`config.mk`:
```
export PLATFORM = asap7
export DESIGN_NAME = time_surface_scanner
export DESIGN_NICKNAME = d
export VERILOG_FILES = /design/src/rtl/ts_scan_pkg.sv /design/src/rtl/ts_scan_fifo.sv /design/src/rtl/time_surface_scanner.sv
export SDC_FILE = /design/constraint.sdc
export NUM_CORES = 1
export LEC_CHECK = 0
export ABC_AREA = 1
export BUFFER_PORTS_ARGS = -buffer_cell BUFx2_ASAP7_75t_R
export CORE_MARGIN = 1
export CORE_UTILIZATION = 45
export CORNER = TC
export CTS_CLUSTER_SIZE = 10
export DETAILED_ROUTE_END_ITERATION = 7
export GPL_ROUTABILITY_DRIVEN = 0
export MAX_ROUTING_LAYER = M5
export PLACE_DENSITY = 0.63
export SLEW_MARGIN = 25
export SYNTH_ARGS = -nofsm -noshare
export SYNTH_HDL_FRONTEND = slang
export SYNTH_HIERARCHICAL = 1
export SYNTH_MINIMUM_KEEP_SIZE = 0
export SYNTH_SLANG_ARGS = --single-unit
```
`constraint.sdc`:
```
# times in ps, capacitances in fF
create_clock -name i_clk -period 525 [get_ports i_clk]
set_clock_uncertainty 15 [all_clocks]
set_input_delay 78.75 -clock i_clk [delete_from_list [all_inputs] [get_ports i_clk]]
set_output_delay 78.75 -clock i_clk [all_outputs]
set_load 3 [all_outputs]
```
`src/rtl/ts_scan_pkg.sv`:
```
// Shared types for the time-surface raster scanner: FSM states, per-pixel tag and cell-count helper.
package ts_scan_pkg;

   localparam int unsigned TS_GRID_SIZE   = 32;
   localparam int unsigned TS_COORD_BITS  = $clog2(TS_GRID_SIZE);

   typedef enum logic [1:0] {
      IDLE,
      SCAN,
      DRAIN,
      DONE
   } scan_state_t;

   typedef struct packed {
      logic [TS_COORD_BITS-1:0] x;
      logic [TS_COORD_BITS-1:0] y;
      logic                     sof;
      logic                     eof;
   } pix_tag_t;

   function automatic int unsigned num_cells(input int unsigned grid);
      return grid * grid;
   endfunction

endpackage

```
`src/rtl/ts_scan_fifo.sv`:
```
// Synchronous FIFO with occupancy count; push and pop may coincide even when full or empty.
module ts_scan_fifo #(
   parameter int unsigned WIDTH = 8,
   parameter int unsigned DEPTH = 4,
   parameter int unsigned CNT_W = $clog2(DEPTH + 1)
) (
   input  logic             i_clk,
   input  logic             i_rst,
   input  logic             i_push,
   input  logic [WIDTH-1:0] i_data,
   input  logic             i_pop,
   output logic [WIDTH-1:0] o_data,
   output logic             o_empty,
   output logic [CNT_W-1:0] o_count
);

   localparam int unsigned PW = (DEPTH > 1) ? $clog2(DEPTH) : 1;

   logic [WIDTH-1:0] r_mem [DEPTH];
   logic [PW-1:0]    r_wr;
   logic [PW-1:0]    r_rd;
   logic [CNT_W-1:0] r_count;
   logic             w_do_pop;
   logic             w_do_push;

   function automatic logic [PW-1:0] ptr_inc(input logic [PW-1:0] p);
      return (p == PW'(DEPTH - 1)) ? '0 : p + 1'b1;
   endfunction

   assign w_do_pop  = i_pop && (r_count != '0);
   assign w_do_push = i_push && ((r_count != CNT_W'(DEPTH)) || w_do_pop);

   always_ff @(posedge i_clk) begin
      if (w_do_push) begin
         r_mem[r_wr] <= i_data;
      end
   end

   always_ff @(posedge i_clk) begin
      if (i_rst) begin
         r_wr    <= '0;
         r_rd    <= '0;
         r_count <= '0;
      end else begin
         if (w_do_push) begin
            r_wr <= ptr_inc(r_wr);
         end
         if (w_do_pop) begin
            r_rd <= ptr_inc(r_rd);
         end
         case ({w_do_push, w_do_pop})
            2'b10:   r_count <= r_count + 1'b1;
            2'b01:   r_count <= r_count - 1'b1;
            default: r_count <= r_count;
         endcase
      end
   end

   assign o_data  = r_mem[r_rd];
   assign o_empty = (r_count == '0);
   assign o_count = r_count;

endmodule

```
`src/rtl/time_surface_scanner.sv`:
```
// Raster-scan reader of the time-surface store, streaming decayed cells as tagged valid/ready beats.
// Optional frame-energy accumulator enabled by defining TS_SCAN_ENERGY_EN.
module time_surface_scanner
   import ts_scan_pkg::*;
#(
   parameter int unsigned GRID_SIZE   = 32,
   parameter int unsigned ADDR_BITS   = 10,
   parameter int unsigned VALUE_BITS  = 8,
   parameter int unsigned FIFO_DEPTH  = 4,
   parameter int unsigned ENERGY_BITS = 18
) (
   input  logic                         i_clk,
   input  logic                         i_rst,
   input  logic                         i_start,
   output logic                         o_busy,
   output logic                         o_done,
   output logic [ADDR_BITS-1:0]         o_rd_addr,
   output logic                         o_rd_en,
   input  logic [VALUE_BITS-1:0]        i_rd_value,
   output logic                         o_out_valid,
   input  logic                         i_out_ready,
   output logic [VALUE_BITS-1:0]        o_out_value,
   output logic [$clog2(GRID_SIZE)-1:0] o_out_x,
   output logic [$clog2(GRID_SIZE)-1:0] o_out_y,
   output logic                         o_out_sof,
   output logic                         o_out_eof,
   output logic [ENERGY_BITS-1:0]       o_frame_energy
);

   localparam int unsigned NUM_CELLS = num_cells(GRID_SIZE);
   localparam int unsigned XB        = $clog2(GRID_SIZE);
   localparam int unsigned FW        = VALUE_BITS + $bits(pix_tag_t);
   localparam int unsigned CW        = $clog2(FIFO_DEPTH + 1);
   localparam int unsigned OW        = CW + 2;
   localparam logic [ADDR_BITS-1:0] LAST_ADDR = ADDR_BITS'(NUM_CELLS - 1);

   if (FIFO_DEPTH < 3) begin : g_chk_depth
      $error("FIFO_DEPTH must be at least 3");
   end
   if (ENERGY_BITS < VALUE_BITS + ADDR_BITS) begin : g_chk_energy
      $error("ENERGY_BITS too narrow for a full frame sum");
   end
   if (GRID_SIZE != TS_GRID_SIZE) begin : g_chk_grid
      $error("GRID_SIZE must match ts_scan_pkg::TS_GRID_SIZE");
   end

   scan_state_t           r_state;
   logic [ADDR_BITS-1:0]  r_next_addr;
   logic [ADDR_BITS-1:0]  r_rd_addr;
   logic                  r_s0;
   logic                  r_rd_en;
   logic                  r_s2;
   pix_tag_t              r_s0_tag;
   pix_tag_t              r_s1_tag;
   pix_tag_t              r_s2_tag;
   logic                  r_done;

   pix_tag_t              w_tag;
   pix_tag_t              w_head_tag;
   logic [VALUE_BITS-1:0] w_head_value;
   logic [FW-1:0]         w_fifo_dout;
   logic [CW-1:0]         w_count;
   logic [OW-1:0]         w_occ;
   logic                  w_empty;
   logic                  w_valid;
   logic                  w_pop;
   logic                  w_credit;
   logic                  w_issue;
   logic                  w_drained;

   assign w_tag.x   = r_next_addr[XB-1:0];
   assign w_tag.y   = r_next_addr[ADDR_BITS-1:XB];
   assign w_tag.sof = (r_next_addr == '0);
   assign w_tag.eof = (r_next_addr == LAST_ADDR);

   // Next cycle's FIFO fill plus reads that will land before it; a slot is free only if this is below depth.
   assign w_occ    = OW'(w_count) + OW'(r_s2) + OW'(r_s0) + OW'(r_rd_en) - OW'(w_pop);
   assign w_credit = (w_occ < OW'(FIFO_DEPTH));
   assign w_issue  = ((r_state == IDLE) && i_start) || ((r_state == SCAN) && w_credit);
   assign w_drained = !r_s0 && !r_rd_en && !r_s2 && w_empty;

   always_ff @(posedge i_clk) begin
      if (i_rst) begin
         r_state     <= IDLE;
         r_next_addr <= '0;
         r_rd_addr   <= '0;
         r_s0        <= 1'b0;
         r_rd_en     <= 1'b0;
         r_s2        <= 1'b0;
         r_s0_tag    <= '0;
         r_s1_tag    <= '0;
         r_s2_tag    <= '0;
         r_done      <= 1'b0;
      end else begin
         r_s0     <= w_issue;
         r_rd_en  <= r_s0;
         r_s1_tag <= r_s0_tag;
         r_s2     <= r_rd_en;
         r_s2_tag <= r_s1_tag;
         r_done   <= 1'b0;
         if (w_issue) begin
            r_rd_addr   <= r_next_addr;
            r_s0_tag    <= w_tag;
            r_next_addr <= r_next_addr + 1'b1;
         end
         case (r_state)
            IDLE: begin
               if (i_start) begin
                  r_state <= SCAN;
               end
            end
            SCAN: begin
               if (w_issue && (r_next_addr == LAST_ADDR)) begin
                  r_state <= DRAIN;
               end
            end
            DRAIN: begin
               if (w_drained) begin
                  r_state <= DONE;
                  r_done  <= 1'b1;
               end
            end
            DONE: begin
               r_state     <= IDLE;
               r_next_addr <= '0;
            end
            default: r_state <= IDLE;
         endcase
      end
   end

   ts_scan_fifo #(
      .WIDTH (FW),
      .DEPTH (FIFO_DEPTH),
      .CNT_W (CW)
   ) u_fifo (
      .i_clk   (i_clk),
      .i_rst   (i_rst),
      .i_push  (r_s2),
      .i_data  ({i_rd_value, r_s2_tag}),
      .i_pop   (w_pop),
      .o_data  (w_fifo_dout),
      .o_empty (w_empty),
      .o_count (w_count)
   );

   assign {w_head_value, w_head_tag} = w_fifo_dout;
   assign w_valid = !w_empty;
   assign w_pop   = w_valid && i_out_ready;

   // Head data is gated so outputs read 0 whenever no beat is presented.
   assign o_out_valid = w_valid;
   assign o_out_value = w_valid ? w_head_value : '0;
   assign o_out_x     = w_valid ? w_head_tag.x : '0;
   assign o_out_y     = w_valid ? w_head_tag.y : '0;
   assign o_out_sof   = w_valid && w_head_tag.sof;
   assign o_out_eof   = w_valid && w_head_tag.eof;

   assign o_busy    = (r_state != IDLE);
   assign o_done    = r_done;
   assign o_rd_addr = r_rd_addr;
   assign o_rd_en   = r_rd_en;

`ifdef TS_SCAN_ENERGY_EN
   logic [ENERGY_BITS-1:0] r_acc;
   logic [ENERGY_BITS-1:0] r_energy;

   always_ff @(posedge i_clk) begin
      if (i_rst) begin
         r_acc    <= '0;
         r_energy <= '0;
      end else begin
         if ((r_state == IDLE) && i_start) begin
            r_acc <= '0;
         end else if (w_pop) begin
            r_acc <= r_acc + ENERGY_BITS'(w_head_value);
         end
         if ((r_state == DRAIN) && w_drained) begin
            r_energy <= r_acc;
         end
      end
   end

   assign o_frame_energy = r_energy;
`else
   assign o_frame_energy = '0;
`endif

endmodule
```
==> results.py, run 1 <==
metrics = {
    "placed_design": {
        "dp_slack_ps": 35.14,
        "placed_cell_area_um2": 97.16,
        "port_buffers": 45,
        "place.detailed.hpwl_um": 985.3,
    },
    "clocking": {
        "numCtsBuffers": 17,
        "number_of_buffers_on_the_longest_clock_path": 2,
        "cts_max_level": 4,
        "postCtsSetupRepairBufs": 0,
        "insertion_delay_ps": 84,
        "cts-resized-gates": 0,
        "cts.sink_count": 141,
        "root_buffer": "BUFx4",
        "path_clk_slew_ps": 17,
        "tritoncts": "done",
        "cts_hold_repair.buffers": 0,
    },
    "setup_path": {
        "cp_cell_sequence": "INVx6 > NOR2x1 > NOR2x1 > XOR2x2 > FAx1 > NOR2x1 > INVx1 > AOI21x1 > OAI21x1 > AOI21x1 > BUFx3 > OAI21x1 > AND2x2",
        "arrival_ps": 547,
        "max_stage_delay_ps": 84,
        "cp_max_fo": 23,
        "critPathSlowestCell": "DFFHQNx1",
        "worst-endpoint-required_ps": 579,
        "ff2ff_path_depth": 13,
        "endpoint_kind": "flop",
        "crit_type": "reg2reg",
        "worst_setup_path_start_kind": "flop",
        "crit_path_frequent_cell": "NOR2x1",
    },
    "hold_path": {
        "timing.hold.worst_path_depth": 2,
        "path_category_of_the_worst_min_delay_check": "in2reg",
    },
    "synth": {
        "yosys_warnings": 33,
        "post_synth_fa_ha_maj_area_fraction_pct": 0.2157,
        "synth_compound_gate_area_share_pct": 21.37,
        "library_cells_used_by_synthesis": 27,
        "synthXorXnorAreaFrac_pct": 1.864,
        "post_synth_and_or_nand_nor_area_fraction_pct": 23.56,
        "ys_dominant_reg_cell": "DFFHQNx1",
        "synth_area_um2": 94.62,
        "synth_cells": 742,
        "synth.yosys.seq_area_share_pct": 43.45,
        "ys_ff_latch": 141,
        "synthesized_area_divided_by_synthesized_cell_count_um2": 0.1275,
        "synthArstFlopShare_pct": 0,
        "synth_comb_area_leader": "simple AND/OR/NAND/NOR gates",
    },
    "job": {
        "timing.max_cap.violations": 0,
    },
    "power_and_ir_drop": {
        "power_uw": 1009,
        "peak_ir_drop_on_the_vdd_network_mv": 2.719,
        "power_per_cell_area_nw_per_um2": 9651,
        "power.leakage_uw": 0.09305,
    },
    "floorplanning": {
        "starting_density_of_the_core_pct": 45.69,
        "core_area_um2": 207.1,
        "width_of_the_die_um": 16.50,
        "design.portCount": 64,
        "num_rows": 53,
        "fp.dieArea_um2": 272.3,
        "die-height_um": 16.50,
    },
    "grt": {
        "grt_start_max_net_pins": 41,
        "first_pass_grt_wire_length_um": 2499,
        "globalRoute.totalOverflow": 0,
        "first_global_vias": 5562,
        "gr-usage-all-layers_pct": 9.238,
    },
    "sta": {
        "worstMarginPinSlew_ps": 173.2,
        "timing.setup.tns_ps": 0,
        "rsz_0062_raised_after_global_routing": "false",
        "final.setup.worst_slack_ps": 32.62,
        "hold_viol": 0,
        "fin_crit_share_pct": 93.79,
        "timing.slew.headroom_pct": 45.86,
        "final_max_tran_viols": 0,
        "finalSetupViolCount": 0,
        "max_clock_freq_mhz": 2031,
        "post-route-min-period_ps": 492.4,
    },
    "route": {
        "first_pass_iters": 4,
        "drtAntennaViolNets": 0,
        "route.detailed.vias_per_inst": 6.255,
        "drc": 0,
        "post_drt_wl_per_cell_um": 1.691,
        "route.final.wire_length_um": 1500,
        "drt_first_iter_violations": 74,
        "routed-via-count": 5548,
    },
    "cells_and_area": {
        "syn_to_final_growth_pct": 10.52,
        "final_common_cell": "DFFHQNx1",
        "most-common-layout-cells": "141 x DFFHQNx1, 121 x AO21x1, 97 x NAND2x1",
        "design_area_um2": 104.6,
        "nets_finish": 781,
        "post_route_cells_drive_above_1_share_pct": 23.82,
        "utilization_pct": 50.50,
        "n_fill_cell": 1085,
        "antenna_cells": 0,
    },
    "run_status": {
        "outcome": "completed",
    },
}
routing by layer:
| metal | track usage [%] | wire length (um) | vias up |
|---|---|---|---|
| M7 | - | 0 | - |
| M2 | 15.92 | 643 | 2929 |
| M6 | - | 0 | 0 |
| M1 | - | - | 2361 |
| M3 | 14.23 | 714 | 201 |
| M5 | 2.507 | 59 | 0 |
| M4 | 2.052 | 83 | 57 |
Yosys cell counts (6+ instances only):
cell      instances  area, um^2
AND2x2           25       2.187
AO21x1          121       10.59
AOI21x1          30       3.499
BUFx2            50       3.645
BUFx6f           10       1.458
DFFHQNx1        141       41.12
INVx1            65       2.843
NAND2x1          97       8.486
NAND2x2           6      0.8748
NOR2x1           91       7.961
OA21x2           43       4.389
OAI21x1          15       1.750
XOR2x2           11       1.764
metrics by stage:
| step | instances | hold WS, ps |
|---|---|---|
| 6_report | 887 | 5.879 |
| 2_1_floorplan | 759 | 33.86 |
| 3_5_place_dp | 855 | 34.27 |
| 3_3_place_gp | 855 | 34.03 |
| 4_1_cts | 887 | 2.869 |
| 5_1_grt | 887 | 0.1803 |
where the power goes:
group          total, uW  switching [uW]  internal [uW]
clock                371             148            224
combinational        203            95.0            108
sequential           435            33.6            401
total               1010             277            733
kinds of logic after synthesis:
kind of cell	Yosys count
AOI/OAI and AO/OA	209
xor gates and xnor gates	11
adders and majority gates	1
buffers and inverters	138
DFF	141
other	1
and+or+nand+nor	241
state kept, by name (all words and copies together) (netlist names), named ones only:
| signal | count |
|---|---|
| u_fifo/r_rd | 2 |
| r_s0 | 1 |
| u_fifo/r_mem | 80 |
| r_s2_tag | 12 |
| r_state | 2 |
| r_s0_tag | 2 |
| r_next_addr | 10 |
| u_fifo/o_count | 3 |
| r_s2 | 1 |
| r_s1_tag | 12 |
| o_rd_en | 1 |
| o_done | 1 |
| u_fifo/r_wr | 2 |
| o_rd_addr | 10 |
final timing paths:
check / from / end / slack, ps
hold / removal: i_rd_value[2] / u_fifo/r_mem[3][14] / 6
hold reg to reg: r_s1_tag[1] / r_s2_tag[1] / 31
setup / recovery: u_fifo/o_count[2] / r_state[1] / 33
setup reg to reg: u_fifo/o_count[2] / r_state[1] / 33
worst max-delay path, delay by kind of cell, from the launching register on:
family                   cells  cell delay, ps
adder cells (fa/ha/maj)      1              60
AND/OR/NAND/NOR              4             112
AO/OA/AOI/OAI                4              76
buffers and inverters        3              84
XOR/XNOR                     1              42
flip-flops                   1              84
layout make-up:
cell class	count	area (um^2)	area share (%)
Multi-Input combinational cell	462	44.48	42.53
Timing Repair Buffer	56	4.359	4.168
Sequential cell	141	41.12	39.31
Tap cell	106	3.091	2.956
Tie cell	18	0.7873	0.7528
Clock buffer	21	5.118	4.893
Inverter	72	3.324	3.179
Clock inverter	11	2.304	2.203
(Power assumes the default switching activity.)
==> run 2, diff against run 1 <==
Settings changed: CORE_MARGIN 1 to 2.
==> run 2 against run 1 <==
Utilization down 0.57 points. First-iteration DRC count up 68%. Cell count up 0.11%. Design area down 1.5%. Clock-buffer cell count up 2. Die area up 26%. Register-to-register slack about the same. Worst setup slack better by 1.5 ps.
==> results.py, run 2 (synthesized netlist as in run 1, its figures left out) <==
metrics = {
    "run_status": {
        "outcome": "completed",
    },
    "route": {
        "first_pass_iters": 3,
        "drt_first_iter_violations": 124,
        "route.detailed.vias_per_inst": 6.218,
        "route.final.wire_length_um": 1578,
        "post_drt_wl_per_cell_um": 1.777,
        "routed_length_on_m3_um": 764,
        "m2Wirelength_um": 671,
        "m4_wirelength_um": 96,
        "drc": 0,
        "drtAntennaViolNets": 0,
        "routed-via-count": 5522,
    },
    "power_and_ir_drop": {
        "peak_ir_drop_on_the_vdd_network_mv": 2.698,
        "fraction_of_power_consumed_by_the_clock_network_pct": 34.4,
        "net-switching-power_uw": 262.2,
        "share_comb_of_total_power_pct": 20.9,
        "p_int_uw": 711.3,
        "power.leakage_uw": 0.09225,
        "power_per_cell_area_nw_per_um2": 9450,
        "p_sw_share_pct": 26.93,
        "power.share.sequential_pct": 44.7,
    },
    "setup_path": {
        "worst_setup_path_start_kind": "flop",
        "worstPathBufferInverterCount": 3,
        "crit_path_frequent_cell": "NOR2x1",
        "endpoint_kind": "flop",
        "critPathSlowestCell": "DFFHQNx1",
        "max_stage_delay_ps": 84,
        "path_depth": 13,
        "timing.critical_path.max_delay_family": "simple AND/OR/NAND/NOR gates",
        "arrival_ps": 546,
        "worst-endpoint-required_ps": 581,
        "ff2ff_path_depth": 13,
        "crit_type": "reg2reg",
        "cp_cell_sequence": "INVx6 > NOR2x1 > NOR2x1 > XOR2x2 > FAx1 > NOR2x1 > INVx1 > AOI21x1 > OAI21x1 > AOI21x1 > BUFx3 > OAI21x1 > AND2x2",
        "cp_max_fo": 23,
    },
    "cells_and_area": {
        "design_area_um2": 103.0,
        "antenna_cells": 0,
        "nets_finish": 782,
        "post_layout_nonfiller_instances": 888,
        "post_route_cells_drive_above_1_share_pct": 23.91,
        "syn_to_final_growth_pct": 8.875,
        "final_common_cell": "DFFHQNx1",
        "biggestRegsByFlops": "u_fifo/r_mem (80), r_s1_tag (12), r_s2_tag (12)",
        "most-common-layout-cells": "141 x DFFHQNx1, 121 x AO21x1, 97 x NAND2x1",
        "registers.top_by_ff_count": "u_fifo/r_mem",
        "largest_reg_flops": 80,
    },
    "sta": {
        "final_max_tran_viols": 0,
        "fin_crit_share_pct": 93.50,
        "finalSetupViolCount": 0,
        "max_clock_freq_mhz": 2037,
        "final.setup.worst_slack_ps": 34.11,
        "rsz_0062_raised_after_global_routing": "false",
        "worstMarginPinSlew_ps": 156.5,
        "hold_viol": 0,
        "timing.setup.tns_ps": 0,
        "timing.slew.headroom_pct": 51.08,
        "post-route-min-period_ps": 490.9,
    },
    "hold_path": {
        "timing.hold.worst_path_depth": 2,
        "path_category_of_the_worst_min_delay_check": "in2reg",
    },
    "floorplanning": {
        "die-height_um": 18.50,
        "starting_density_of_the_core_pct": 45.86,
        "design.portCount": 64,
        "num_rows": 53,
        "width_of_the_die_um": 18.50,
        "core_area_um2": 206.3,
        "fp.dieArea_um2": 342.3,
    },
    "placed_design": {
        "port_buffers": 45,
        "place.detailed.instances": 855,
        "place.detailed.hpwl_um": 1062,
        "dp_slack_ps": 31.66,
        "placed_cell_area_um2": 97.28,
    },
    "grt": {
        "first_global_vias": 5423,
        "grt_util_m4_pct": 2.255,
        "grt_start_max_net_pins": 41,
        "global_route.peak_usage_layer": "M2",
        "gr-usage-all-layers_pct": 7.392,
        "grt_use_m3_pct": 11.27,
        "first_pass_grt_wire_length_um": 2557,
        "globalRoute.totalOverflow": 0,
        "global_route_m2_utilization_pct": 12.41,
    },
    "clocking": {
        "cts_hold_repair.buffers": 0,
        "cts.sink_count": 141,
        "cts_max_level": 4,
        "insertion_delay_ps": 86,
        "tritoncts": "done",
        "cts-resized-gates": 0,
        "number_of_buffers_on_the_longest_clock_path": 2,
        "postCtsSetupRepairBufs": 0,
        "root_buffer": "BUFx4",
        "numCtsBuffers": 17,
        "path_clk_slew_ps": 15,
    },
    "job": {
        "timing.max_cap.violations": 0,
    },
}
run 2: changes by cell type in the layout (fill, tap and decap cells not counted), sizes merged:
cell,delta
BUF,+3
INV,+3
CKINVDC,-5
run 2: through the flow:
stage,hold WS (ps),utilization (%),power (uW)
final,7.689,49.93,973.6
after global routing,2.502,49.93,1000
after CTS,3.451,49.90,979.4
after detailed placement,34.47,47.15,649.5
after global placement,34.20,47.15,647.1
after floorplan,33.86,-,631.0
run 2: routing by layer:
layer / part of all wire [%] / up-vias
M1: - / 2363
M5: 2.9 / 0
M7: 0 / -
M2: 43 / 2923
M6: 0 / 0
M4: 6.1 / 54
M3: 48 / 182
run 2: worst paths after layout:
path	from	to	slack, ps
worst max register to register	u_fifo/o_count[2]	r_state[1]	34
worst min register to register	r_s1_tag[6]	r_s2_tag[6]	26
worst min-delay path	i_rd_value[2]	u_fifo/r_mem[1][14]	8
worst max-delay path	u_fifo/o_count[2]	r_state[1]	34
run 2: power by group through the flow:
stage | registers (uW) | logic [uW] | clock network [uW]
finish | 435 | 203 | 335
global placement | 445 | 202 | 0
floorplan | 442 | 189 | 0
CTS | 436 | 205 | 339
global route | 438 | 215 | 347
detailed placement | 446 | 204 | 0
run 2: area by class of cell:
class | count | area, um^2
Clock inverter | 9 | 0.8311
Timing Repair Buffer | 57 | 4.549
Sequential cell | 141 | 41.12
Fill cell | 1050 | 103.3
Tap cell | 106 | 3.091
Inverter | 72 | 3.324
Multi-Input combinational cell | 462 | 44.48
Clock buffer | 23 | 4.841
Tie cell | 18 | 0.7873
